`src/rtl/serial_adder_fsm.sv`:
```
// Bit-serial adder: one full-adder cell and a carry flop add two WIDTH-bit operands
// plus carry-in over WIDTH cycles. Define SERIAL_ADDER_SUB_EN to add a 'sub' input (a-b).
module serial_adder_fsm #(
  parameter int WIDTH = 8
) (
  input  logic             clk,
  input  logic             rst_n,
  input  logic             start,
  input  logic [WIDTH-1:0] a,
  input  logic [WIDTH-1:0] b,
  input  logic             cin,
`ifdef SERIAL_ADDER_SUB_EN
  input  logic             sub,
`endif
  output logic             busy,
  output logic             done,
  output logic [WIDTH-1:0] sum,
  output logic             cout,
  output logic             ovf
);

  localparam int CNT_W = $clog2(WIDTH);

  // Handshake: start is sampled only while busy=0; an accepted start captures a/b/cin,
  // raises busy for WIDTH+1 cycles, then done pulses for one cycle with sum/cout/ovf
  // valid; results hold until the next done. start while busy is dropped.
  typedef enum logic [1:0] {S_IDLE, S_ADD, S_DONE} state_t;

  state_t           state, state_nxt;
  logic [WIDTH-1:0] a_sh, b_sh, sum_sh;
  logic [WIDTH-1:0] b_ld;
  logic             c, c_ld, c_msb_in;
  logic [CNT_W-1:0] cnt;
  logic             bit_s, bit_c, last_bit, accept;

`ifdef SERIAL_ADDER_SUB_EN
  assign b_ld = sub ? ~b : b;
  assign c_ld = sub ? 1'b1 : cin;
`else
  assign b_ld = b;
  assign c_ld = cin;
`endif

  assign bit_s    = a_sh[0] ^ b_sh[0] ^ c;
  assign bit_c    = (a_sh[0] & b_sh[0]) | (a_sh[0] & c) | (b_sh[0] & c);
  assign last_bit = (cnt == CNT_W'(WIDTH - 1));
  assign busy     = (state != S_IDLE);

  always_comb begin
    state_nxt = state;
    accept    = 1'b0;
    case (state)
      S_IDLE: if (start) begin
        accept    = 1'b1;
        state_nxt = S_ADD;
      end
      S_ADD:   if (last_bit) state_nxt = S_DONE;
      S_DONE:  state_nxt = S_IDLE;
      default: state_nxt = S_IDLE;
    endcase
  end

  always_ff @(posedge clk or negedge rst_n) begin
    if (!rst_n) state <= S_IDLE;
    else        state <= state_nxt;
  end

  always_ff @(posedge clk or negedge rst_n) begin
    if (!rst_n) begin
      a_sh     <= '0;
      b_sh     <= '0;
      sum_sh   <= '0;
      c        <= 1'b0;
      c_msb_in <= 1'b0;
      cnt      <= '0;
      done     <= 1'b0;
      sum      <= '0;
      cout     <= 1'b0;
      ovf      <= 1'b0;
    end else begin
      done <= 1'b0;
      if (accept) begin
        a_sh <= a;
        b_sh <= b_ld;
        c    <= c_ld;
        cnt  <= '0;
      end else if (state == S_ADD) begin
        // LSB-first: the sum bit enters at the top so after WIDTH shifts it is aligned.
        sum_sh <= {bit_s, sum_sh[WIDTH-1:1]};
        a_sh   <= a_sh >> 1;
        b_sh   <= b_sh >> 1;
        c      <= bit_c;
        cnt    <= cnt + CNT_W'(1);
        if (last_bit) c_msb_in <= c;
      end else if (state == S_DONE) begin
        sum  <= sum_sh;
        cout <= c;
        ovf  <= c_msb_in ^ c;
        done <= 1'b1;
      end
    end
  end

endmodule

```
`config.mk`:
```
export PLATFORM = asap7
export DESIGN_NAME = serial_adder_fsm
export DESIGN_NICKNAME = d
export VERILOG_FILES = /design/src/rtl/serial_adder_fsm.sv
export SDC_FILE = /design/constraint.sdc
export NUM_CORES = 1
export LEC_CHECK = 0
export BUFFER_PORTS_ARGS = -buffer_cell BUFx2_ASAP7_75t_R
export CORE_ASPECT_RATIO = 0.9
export CORE_MARGIN = 2
export CORE_UTILIZATION = 53
export CORNER = BC
export CTS_BUF_LIST = BUFx8_ASAP7_75t_R
export DETAILED_ROUTE_END_ITERATION = 8
export HOLD_SLACK_MARGIN = 10.0
export MAX_ROUTING_LAYER = M5
export PLACE_DENSITY = 0.79
export SYNTH_ARGS = -nofsm -noshare
export SYNTH_HDL_FRONTEND = slang
export SYNTH_SLANG_ARGS = --single-unit
```
`constraint.sdc`:
```
# times in ps, capacitances in fF
create_clock -name clk -period 150 [get_ports clk]
set_input_delay 7.5 -clock clk [delete_from_list [all_inputs] [get_ports clk]]
set_output_delay 7.5 -clock clk [all_outputs]
set_load 10 [all_outputs]
```
==> flow_summary.json, run 1 <==
{
  "insertion_delay_ps": 36,
  "status": "completed",
  "yosysTopAreaCellShare_pct": 53.5,
  "clk_transition_reported_paths_ps": 12,
  "grt_max_degree": 26,
  "slew_headroom_pct": 82.6,
  "num_io_pins": 32,
  "clock-sinks": 42,
  "area_growth_pct": 38.6,
  "dr.pass1.iters": 4,
  "fillers": 225,
  "detail-route-antenna-nets": 0,
  "final-setup-viol-count": 0,
  "place_congestion": 0.572,
  "min-delay-path-class": "primary input to async pin",
  "critPathArrivalTime_ps": 171,
  "drive_gt1_share_pct": 41.9,
  "drc": 0,
  "avgRoutedWirePerCell_um": 1.53,
  "cts-root-buf": "BUFx8",
  "grt_usage_pct": 7.23,
  "dieArea_um2": 132,
  "die_h_um": 11.1,
  "path_max_fanout": 11,
  "synth_seq_area_share_pct": 53.5,
  "cts_tree": "built",
  "synthTopCellsByArea": "DFFASRHQNx1 (53%), AND3x1 (7.3%), AOI21x1 (5.1%)",
  "total_power_w": 0.00242,
  "multi_input_area_um2": 11.4,
  "power_density_nw_per_um2": 58600,
  "drv_slew": 0,
  "synth.avg_cell_area_um2": 0.158,
  "cts_buffers": 5,
  "coreArea_um2": 52.9,
  "finalWirelength_um": 579,
  "drtIter0Drc": 79,
  "register_area_um2": 15.9,
  "synth-main-ff-cell": "DFFASRHQNx1",
  "numPortBuffers": 31,
  "layout_common_cells": "BUFx2 (83), DFFASRHQNx1 (42), TIEHIx1 (42)",
  "yosys_warnings": 1,
  "layoutNonFillerInstCount": 379,
  "final_common_cell": "BUFx2",
  "whs_ps": 14.3,
  "synthesis.area_um2": 29.8,
  "cts.path.max_buffers": 2,
  "maxCapViolCount": 0,
  "yosys.area.top_type": "DFFASRHQNx1",
  "synth_seq_cells": 42,
  "required_ps": 174,
  "vias": 2182,
  "max_freq_mhz": 6780,
  "place_inst": 312,
  "rows": 25,
  "syn_inst": 188,
  "crit_type": "flip-flop to flip-flop",
  "p_leak_nw": 20.2,
  "fin_util_pct": 78.1,
  "globalRouteOverflowTotal": 0,
  "period_share_pct": 98.3,
  "crit_path_end_kind": "flip-flop",
  "fin_nets": 349,
  "max-vdd-ir-drop_uv": 14600,
  "ys_async_sr_fraction_pct": 100,
  "start_util_pct": 56.3,
  "start_kind": "flip-flop",
  "report.final.hold_viol_count": 0,
  "post-route-min-period_ps": 148,
  "dp_hpwl_um": 390,
  "rsz0062_at_grt": "yes",
  "setup_ws_ps": 2.48,
  "viasPerCell": 5.76,
  "grt_pass1_vias": 2090,
  "htreeDepth": 2,
  "synthDistinctLibCells": 26,
  "skew_ps": 1.75,
  "tightest_slew_ps": 55.8,
  "die_width_um": 11.9,
  "grt_pass1_wl_um": 952,
  "n_antenna_cell": 0,
  "dp_slack_ps": -4.24
}
==> power breakdown <==
group	switching, W	internal, W
Clock	0.000139	0.000184
Sequential	0.000143	0.000707
Combinational	0.000674	0.000571
Total	0.000956	0.00146
==> stage by stage <==
step,area (um^2),setup TNS [ps]
after floorplan,31.6,-60.1
after global routing,41.3,-5.95
after detailed placement,35.5,-21.6
after global placement,35.5,-3.47
final,41.3,0
after CTS,40.6,-0.234
==> kinds of logic after synthesis <==
family / after synthesis / share of synthesized area [%]
other cells: 1 / 0.147
xor+xnor: 1 / 0.539
flops: 42 / 53.5
compound gates: 56 / 21.9
buf+inv: 39 / 8.42
simple gates: 48 / 14.8
fa+ha+maj: 1 / 0.686
==> final timing paths <==
path	start	endpoint	slack (ps)	cells after the start
min in group clk	cin	c	17	6
worst max register to register	state[1]	b_sh[7]	2	5
worst max-delay path	state[1]	b_sh[7]	2	5
worst min register to register	sum_sh[0]	sum_sh[0]	42	1
worst min-delay path	rst_n	cnt[2]	14	5
max in group asynchronous	rst_n	b_sh[2]	111	5
==> routing by layer <==
| layer | track usage (%) | up-vias | wire length, um |
|---|---|---|---|
| M7 | - | - | 0 |
| M6 | - | 0 | 0 |
| M5 | 2.49 | 0 | 39 |
| M4 | 2.59 | 28 | 75 |
| M3 | 10.1 | 141 | 265 |
| M2 | 12.2 | 1153 | 198 |
| M1 | - | 860 | - |
==> cell type report <==
class | count | area share, %
tie | 42 | 4.45
clock buffer | 6 | 2.54
clock inverter | 2 | 0.247
sequential | 42 | 38.6
timing repair buffer | 104 | 20.2
multi-input combinational | 106 | 27.6
inverter | 27 | 2.93
tap | 50 | 3.53
==> worst max-delay path, cell delays in order (launching register included) <==
cell	delay [ps]
DFFASRHQNx1	50
BUFx6f	20
NAND2x2	9
OR2x6	22
AND3x1	19
AO21x2	12
==> cell usage after synthesis, types with 2 or more instances <==
cell         instances
OR3x1                3
INVx1               26
AOI21x1             13
AO21x1              14
BUFx3                3
OA222x2              3
OA21x2              12
BUFx2                5
NOR2x1               7
BUFx6f               2
NAND2x1              9
AOI211x1             8
OAI21x1              2
AO21x2               4
DFFASRHQNx1         42
AND3x1              25
==> flip-flops by register name, indices dropped and copies added (netlist names) <==
name / cells
c: 1
sum: 8
a_sh: 8
c_msb_in: 1
ovf: 1
cout: 1
b_sh: 8
sum_sh: 8
done: 1
cnt: 3
state: 2
==> timing repair <==
action / 4_1_cts / 5_1_grt
cloned: 0 / 1
endpoints found under the setup margin: 7 / 26
pin swaps: 0 / 3
endpoints found under the hold margin: 38 / 0
hold buffers: 53 / 0
setup buffers: 0 / 5
gates resized for setup: 4 / 6
Power figures use the tool's default switching activity.
==> inputs of run 2 (changes only) <==
--- a/config.mk
+++ b/config.mk
@@ -8,13 +8,12 @@
 export BUFFER_PORTS_ARGS = -buffer_cell BUFx2_ASAP7_75t_R
 export CORE_ASPECT_RATIO = 0.9
 export CORE_MARGIN = 2
-export CORE_UTILIZATION = 53
+export CORE_UTILIZATION = 35
 export CORNER = BC
 export CTS_BUF_LIST = BUFx8_ASAP7_75t_R
 export DETAILED_ROUTE_END_ITERATION = 8
 export HOLD_SLACK_MARGIN = 10.0
 export MAX_ROUTING_LAYER = M5
-export PLACE_DENSITY = 0.79
 export SYNTH_ARGS = -nofsm -noshare
 export SYNTH_HDL_FRONTEND = slang
 export SYNTH_SLANG_ARGS = --single-unit
==> constraint.sdc (replaced) <==
# times in ps, capacitances in fF
create_clock -name clk -period 170 [get_ports clk]
set_input_delay 8.5 -clock clk [delete_from_list [all_inputs] [get_ports clk]]
set_output_delay 8.5 -clock clk [all_outputs]
set_load 10 [all_outputs]
==> run 2 against run 1 <==
Die area rose by 32%. Sequential share of layout area increased by 1.2 points. Design area shrank 2.9%. Power is 14% lower. Critical path depth unchanged. Via count decreased by 5.3%. Maximum frequency fell by 8.5%. Sequential power shrank 12%. Global-route usage down 1.9 points. Combinational power fell by 18%. Largest cell class unchanged.
==> flow_summary.json, run 2 (synthesis gave the netlist of run 1 again) <==
{
  "period_share_pct": 94.8,
  "crit_type": "flip-flop to flip-flop",
  "grt_pass1_vias": 2023,
  "max-vdd-ir-drop_uv": 10500,
  "n_antenna_cell": 0,
  "report.final.hold_viol_count": 0,
  "path_cells": "INVx3 -> NAND2x1 -> BUFx6f -> AND3x1 -> AO21x2",
  "grt_usage_pct": 5.29,
  "cts-root-buf": "BUFx8",
  "worst_path_dominant_cell_family": "flip-flops",
  "cts_buffers": 5,
  "final-setup-viol-count": 0,
  "path_buf_inv": 2,
  "status": "completed",
  "dieArea_um2": 175,
  "critPathArrivalTime_ps": 185,
  "p_leak_nw": 18.6,
  "crit_path_end_kind": "flip-flop",
  "finalWirelength_um": 562,
  "grt_pass1_wl_um": 943,
  "slew_headroom_pct": 57.3,
  "area_growth_pct": 34.6,
  "cp.depth": 5,
  "min-delay-path-class": "primary input to async pin",
  "r2r-end": "a_sh[7]",
  "die_width_um": 13.7,
  "crit_slowest_cell": "DFFASRHQNx1",
  "rsz0062_at_grt": "no",
  "drc": 0,
  "start_kind": "flip-flop",
  "numPortBuffers": 31,
  "tightest_slew_ps": 137,
  "place_congestion": 0.553,
  "cp-endpoint": "a_sh[7]",
  "rows": 31,
  "num_io_pins": 32,
  "timing.rr.start": "state[0]",
  "path_max_fanout": 19,
  "required_ps": 194,
  "power_density_nw_per_um2": 52000,
  "viasPerCell": 5.50,
  "post-route-min-period_ps": 161,
  "cp-startpoint": "state[0]",
  "cts.path.max_buffers": 2,
  "clk_transition_reported_paths_ps": 13,
  "max_freq_mhz": 6200,
  "maxCapViolCount": 0,
  "total_power_w": 0.00208,
  "insertion_delay_ps": 36,
  "coreArea_um2": 80.9,
  "drv_slew": 0,
  "clock-sinks": 42,
  "drive_gt1_share_pct": 38.9,
  "r2r_cells": 5,
  "drtIter0Drc": 46,
  "grt_max_degree": 43,
  "layout_common_cells": "BUFx2 (80), DFFASRHQNx1 (42), TIEHIx1 (42)",
  "final_common_cell": "BUFx2",
  "tns_ps": 0,
  "regToRegSetupSlack_ps": 9,
  "cpPeakStageDelay_ps": 48,
  "cts_tree": "built",
  "globalRouteOverflowTotal": 0,
  "start_util_pct": 36.8,
  "skew_ps": 2.01,
  "htreeDepth": 2,
  "detail-route-antenna-nets": 0,
  "fillers": 459,
  "dp_hpwl_um": 392,
  "vias": 2067,
  "dr.pass1.iters": 3,
  "fin_nets": 334,
  "die_h_um": 12.7,
  "avgRoutedWirePerCell_um": 1.49
}
==> run 2: cell types whose count changed in the layout (fill, tap and decap cells not counted) <==
cell,before,now
BUFx3,13,6
BUFx6f,7,3
BUFx2,83,80
AND3x1,24,25
AND3x2,1,0
BUFx4f,1,0
INVx1,27,26
INVx4,0,1
NAND2x1,8,9
NAND2x2,2,1
==> run 2: per-stage QoR <==
| step | area, um^2 | hold slack, ps | setup slack [ps] | utilization (%) | instances |
|---|---|---|---|---|---|
| floorplan | 31.6 | -8.40 | 3.75 | - | 229 |
| global placement | 35.2 | 22.6 | 10.8 | 43.4 | 318 |
| detailed placement | 35.2 | 22.8 | 7.78 | 43.4 | 318 |
| CTS | 39.9 | 10.0 | 5.26 | 49.3 | 375 |
| global route | 40.1 | 10.6 | 6.83 | 49.5 | 376 |
| finish | 40.1 | 6.54 | 8.83 | 49.5 | 376 |
==> run 2: power breakdown <==
part,total (W),internal [W],switching (W)
combinational,0.00103,0.000459,0.000576
clock,0.000297,0.000165,0.000132
sequential,0.000751,0.000624,0.000128
total,0.00208,0.00125,0.000836
==> run 2: final cells by class <==
cell class | instances | area [um^2] | area share [%]
multi-input cells | 106 | 11.3 | 28.2
clock buffers | 6 | 1.05 | 2.62
flip-flops and latches | 42 | 15.9 | 39.7
well taps | 62 | 1.81 | 4.51
repair buffers | 89 | 6.79 | 17.0
clock inverters | 2 | 0.146 | 0.364
inverters | 27 | 1.21 | 3.02
tie cells | 42 | 1.84 | 4.59
==> run 2: worst reg2reg max path: stages (launching register included) <==
cell and delay (ps):
DFFASRHQNx1 48, INVx3 20, NAND2x1 18, BUFx6f 21, AND3x1 29, AO21x2 13
==> run 2: how the worst min path moves through the flow <==
stage / startpoint / endpoint / slack [ps] / cells past startpoint
2_1_floorplan: rst_n / a_sh[0] / -8 / 0
3_3_place_gp: a[1] / a_sh[1] / 23 / 3
3_5_place_dp: a[1] / a_sh[1] / 23 / 3
4_1_cts: b[7] / b_sh[7] / 10 / 4
5_1_grt: rst_n / cout / 11 / 2
6_report: rst_n / cout / 7 / 2
==> run 2: routing by layer <==
layer / global-route usage [%] / wire length, um / up-vias
M7: - / 0 / -
M6: - / 0 / 0
M5: 2.14 / 31 / 0
M4: 0.815 / 29 / 29
M3: 7.93 / 274 / 71
M2: 9.00 / 226 / 1137
M1: - / - / 830
==> run 2: timing repair <==
action                                 CTS  global route
endpoints found under the hold margin   60             0
resized for setup                        0             0
setup endpoints to repair                0             1
hold buffers                            49             0
setup buffers                            0             1
==> inputs of run 3 (changes only) <==
==> constraint.sdc (replaced) <==
# times in ps, capacitances in fF
create_clock -name clk -period 170 [get_ports clk]
set_input_delay 25.5 -clock clk [delete_from_list [all_inputs] [get_ports clk]]
set_output_delay 25.5 -clock clk [all_outputs]
set_load 10 [all_outputs]
==> run 3 against run 2 <==
Final cell count is 9.3% lower. Worst setup slack worse by 3.8 ps. Design area is 6.3% lower. Maximum frequency is 2.3% lower. Count of clock-buffer cells in the layout stayed put. Non-clock buffer count is 35 lower. Critical path depth is 2 lower. First-iteration DRC count is 26% higher. Hold slack better by 4.6 ps. Clock power hardly changed. Critical path type is now flip-flop to output port.
==> flow_summary.json, run 3 (synthesis gave the netlist of run 1 again) <==
{
  "status": "completed",
  "skew_ps": 1.67,
  "dieArea_um2": 175,
  "tightest_slew_ps": 140,
  "clock-sinks": 42,
  "fin_area_um2": 37.5,
  "layoutNonFillerInstCount": 341,
  "crit_top_cell": "BUFx3",
  "die_width_um": 13.7,
  "avgRoutedWirePerCell_um": 1.53,
  "grt_usage_pct": 4.90,
  "layout_common_cells": "BUFx2 (44), DFFASRHQNx1 (42), TIEHIx1 (42)",
  "crit_type": "flip-flop to output port",
  "drv_slew": 0,
  "detail-route-antenna-nets": 0,
  "insertion_delay_ps": 36,
  "fin_util_pct": 46.4,
  "routed.top_layer": "M5",
  "max-vdd-ir-drop_uv": 10200,
  "post_dp_cell_area_um2": 35.2,
  "place_congestion": 0.555,
  "period_share_pct": 97.0,
  "fillers": 432,
  "final-setup-viol-count": 0,
  "tns_ps": 0,
  "dp_hpwl_um": 391,
  "required_ps": 145,
  "globalRouteOverflowTotal": 0,
  "maxCapViolCount": 0,
  "rsz0062_at_grt": "no",
  "clk_transition_reported_paths_ps": 13,
  "vias": 1911,
  "dp_slack_ps": 8.27,
  "drive_gt1_share_pct": 31.2,
  "htreeDepth": 2,
  "p_leak_nw": 17.0,
  "cts_tree": "built",
  "fin_nets": 299,
  "drc": 0,
  "setup_ws_ps": 5.07,
  "critPathArrivalTime_ps": 139,
  "cts_buffers": 5,
  "finalWirelength_um": 523,
  "numPortBuffers": 31,
  "start_kind": "flip-flop",
  "place_inst": 318,
  "cts.path.max_buffers": 2,
  "min-delay-path-class": "primary input to flip-flop",
  "crit_slowest_cell": "DFFASRHQNx1",
  "rows": 31,
  "path_max_fanout": 2,
  "power_density_nw_per_um2": 54800,
  "path_cells": "BUFx3 -> NAND2x2 -> BUFx3",
  "slew_headroom_pct": 56.2,
  "die_h_um": 12.7,
  "max_freq_mhz": 6060,
  "n_antenna_cell": 0,
  "area_growth_pct": 26.1,
  "report.final.hold_viol_count": 0,
  "dr_wl_m3_um": 235,
  "viasPerCell": 5.60,
  "drtIter0Drc": 58,
  "grt_max_degree": 43,
  "wl_m4_um": 38,
  "crit_path_end_kind": "output port",
  "final_common_cell": "BUFx2",
  "start_util_pct": 36.8,
  "post-route-min-period_ps": 165,
  "cts-root-buf": "BUFx8",
  "routedLengthm2_um": 216,
  "coreArea_um2": 80.9,
  "grt_pass1_wl_um": 864,
  "grt_pass1_vias": 1756,
  "dr.pass1.iters": 3,
  "num_io_pins": 32,
  "cpPeakStageDelay_ps": 49
}
-- run 3: cell count changes in the layout (fill, tap and decap cells not counted), sizes merged --
cell	before	now
BUF	95	60
-- run 3: report_power, final --
part           total [W]  internal (W)  leakage (nW)  switching (W)
sequential      0.000752      0.000624          4.86       0.000129
clock           0.000298      0.000166          1.01       0.000132
combinational    0.00101      0.000445          11.1       0.000563
total            0.00206       0.00123          17.0       0.000824
-- run 3: worst paths after layout --
path / cells past startpoint / start / slack [ps] / end
max in group asynchronous: 1 / rst_n / 129 / b_sh[3]
min: 4 / a[0] / 11 / a_sh[0]
max: 3 / state[0] / 5 / busy
max reg2reg: 5 / state[0] / 12 / b_sh[7]
min reg2reg: 1 / sum_sh[0] / 41 / sum_sh[0]
min in group asynchronous: 1 / rst_n / 15 / cout
-- run 3: cell type report --
| type | count | area, um^2 | share of cell area (%) |
|---|---|---|---|
| clock buffer | 6 | 1.05 | 2.80 |
| clock inverter | 2 | 0.146 | 0.389 |
| inverter | 27 | 1.21 | 3.22 |
| multi-input combinational | 106 | 11.3 | 30.1 |
| sequential | 42 | 15.9 | 42.4 |
| tap | 62 | 1.81 | 4.82 |
| tie | 42 | 1.84 | 4.90 |
| timing repair buffer | 54 | 4.26 | 11.3 |
-- run 3: per-stage QoR --
stage | hold slack, ps | total power [W]
final | 11.2 | 0.00206
after global routing | 10.8 | 0.00213
after CTS | 10.6 | 0.00207
after detailed placement | 39.8 | 0.00177
after global placement | 39.6 | 0.00176
after floorplan | 8.60 | 0.00163
-- run 3: worst max-delay path: cells and delay by family, from the launching register on --
| kind | cells | cell delay (ps) |
|---|---|---|
| buffers and inverters | 2 | 43 |
| DFF | 1 | 49 |
| and+or+nand+nor | 1 | 8 |
-- run 3: per-layer routing --
metal	track usage (%)	up-vias
M3	6.56	89
M5	2.01	0
M4	1.21	33
M1	-	760
M6	-	0
M2	8.81	1029
M7	-	-
-- run 3: what timing repair did --
item	CTS	global route
hold endpoints to repair	14	0
gates resized for setup	1	0
hold buffers	14	0
setup buffers	1	0
endpoints found under the setup margin	1	0
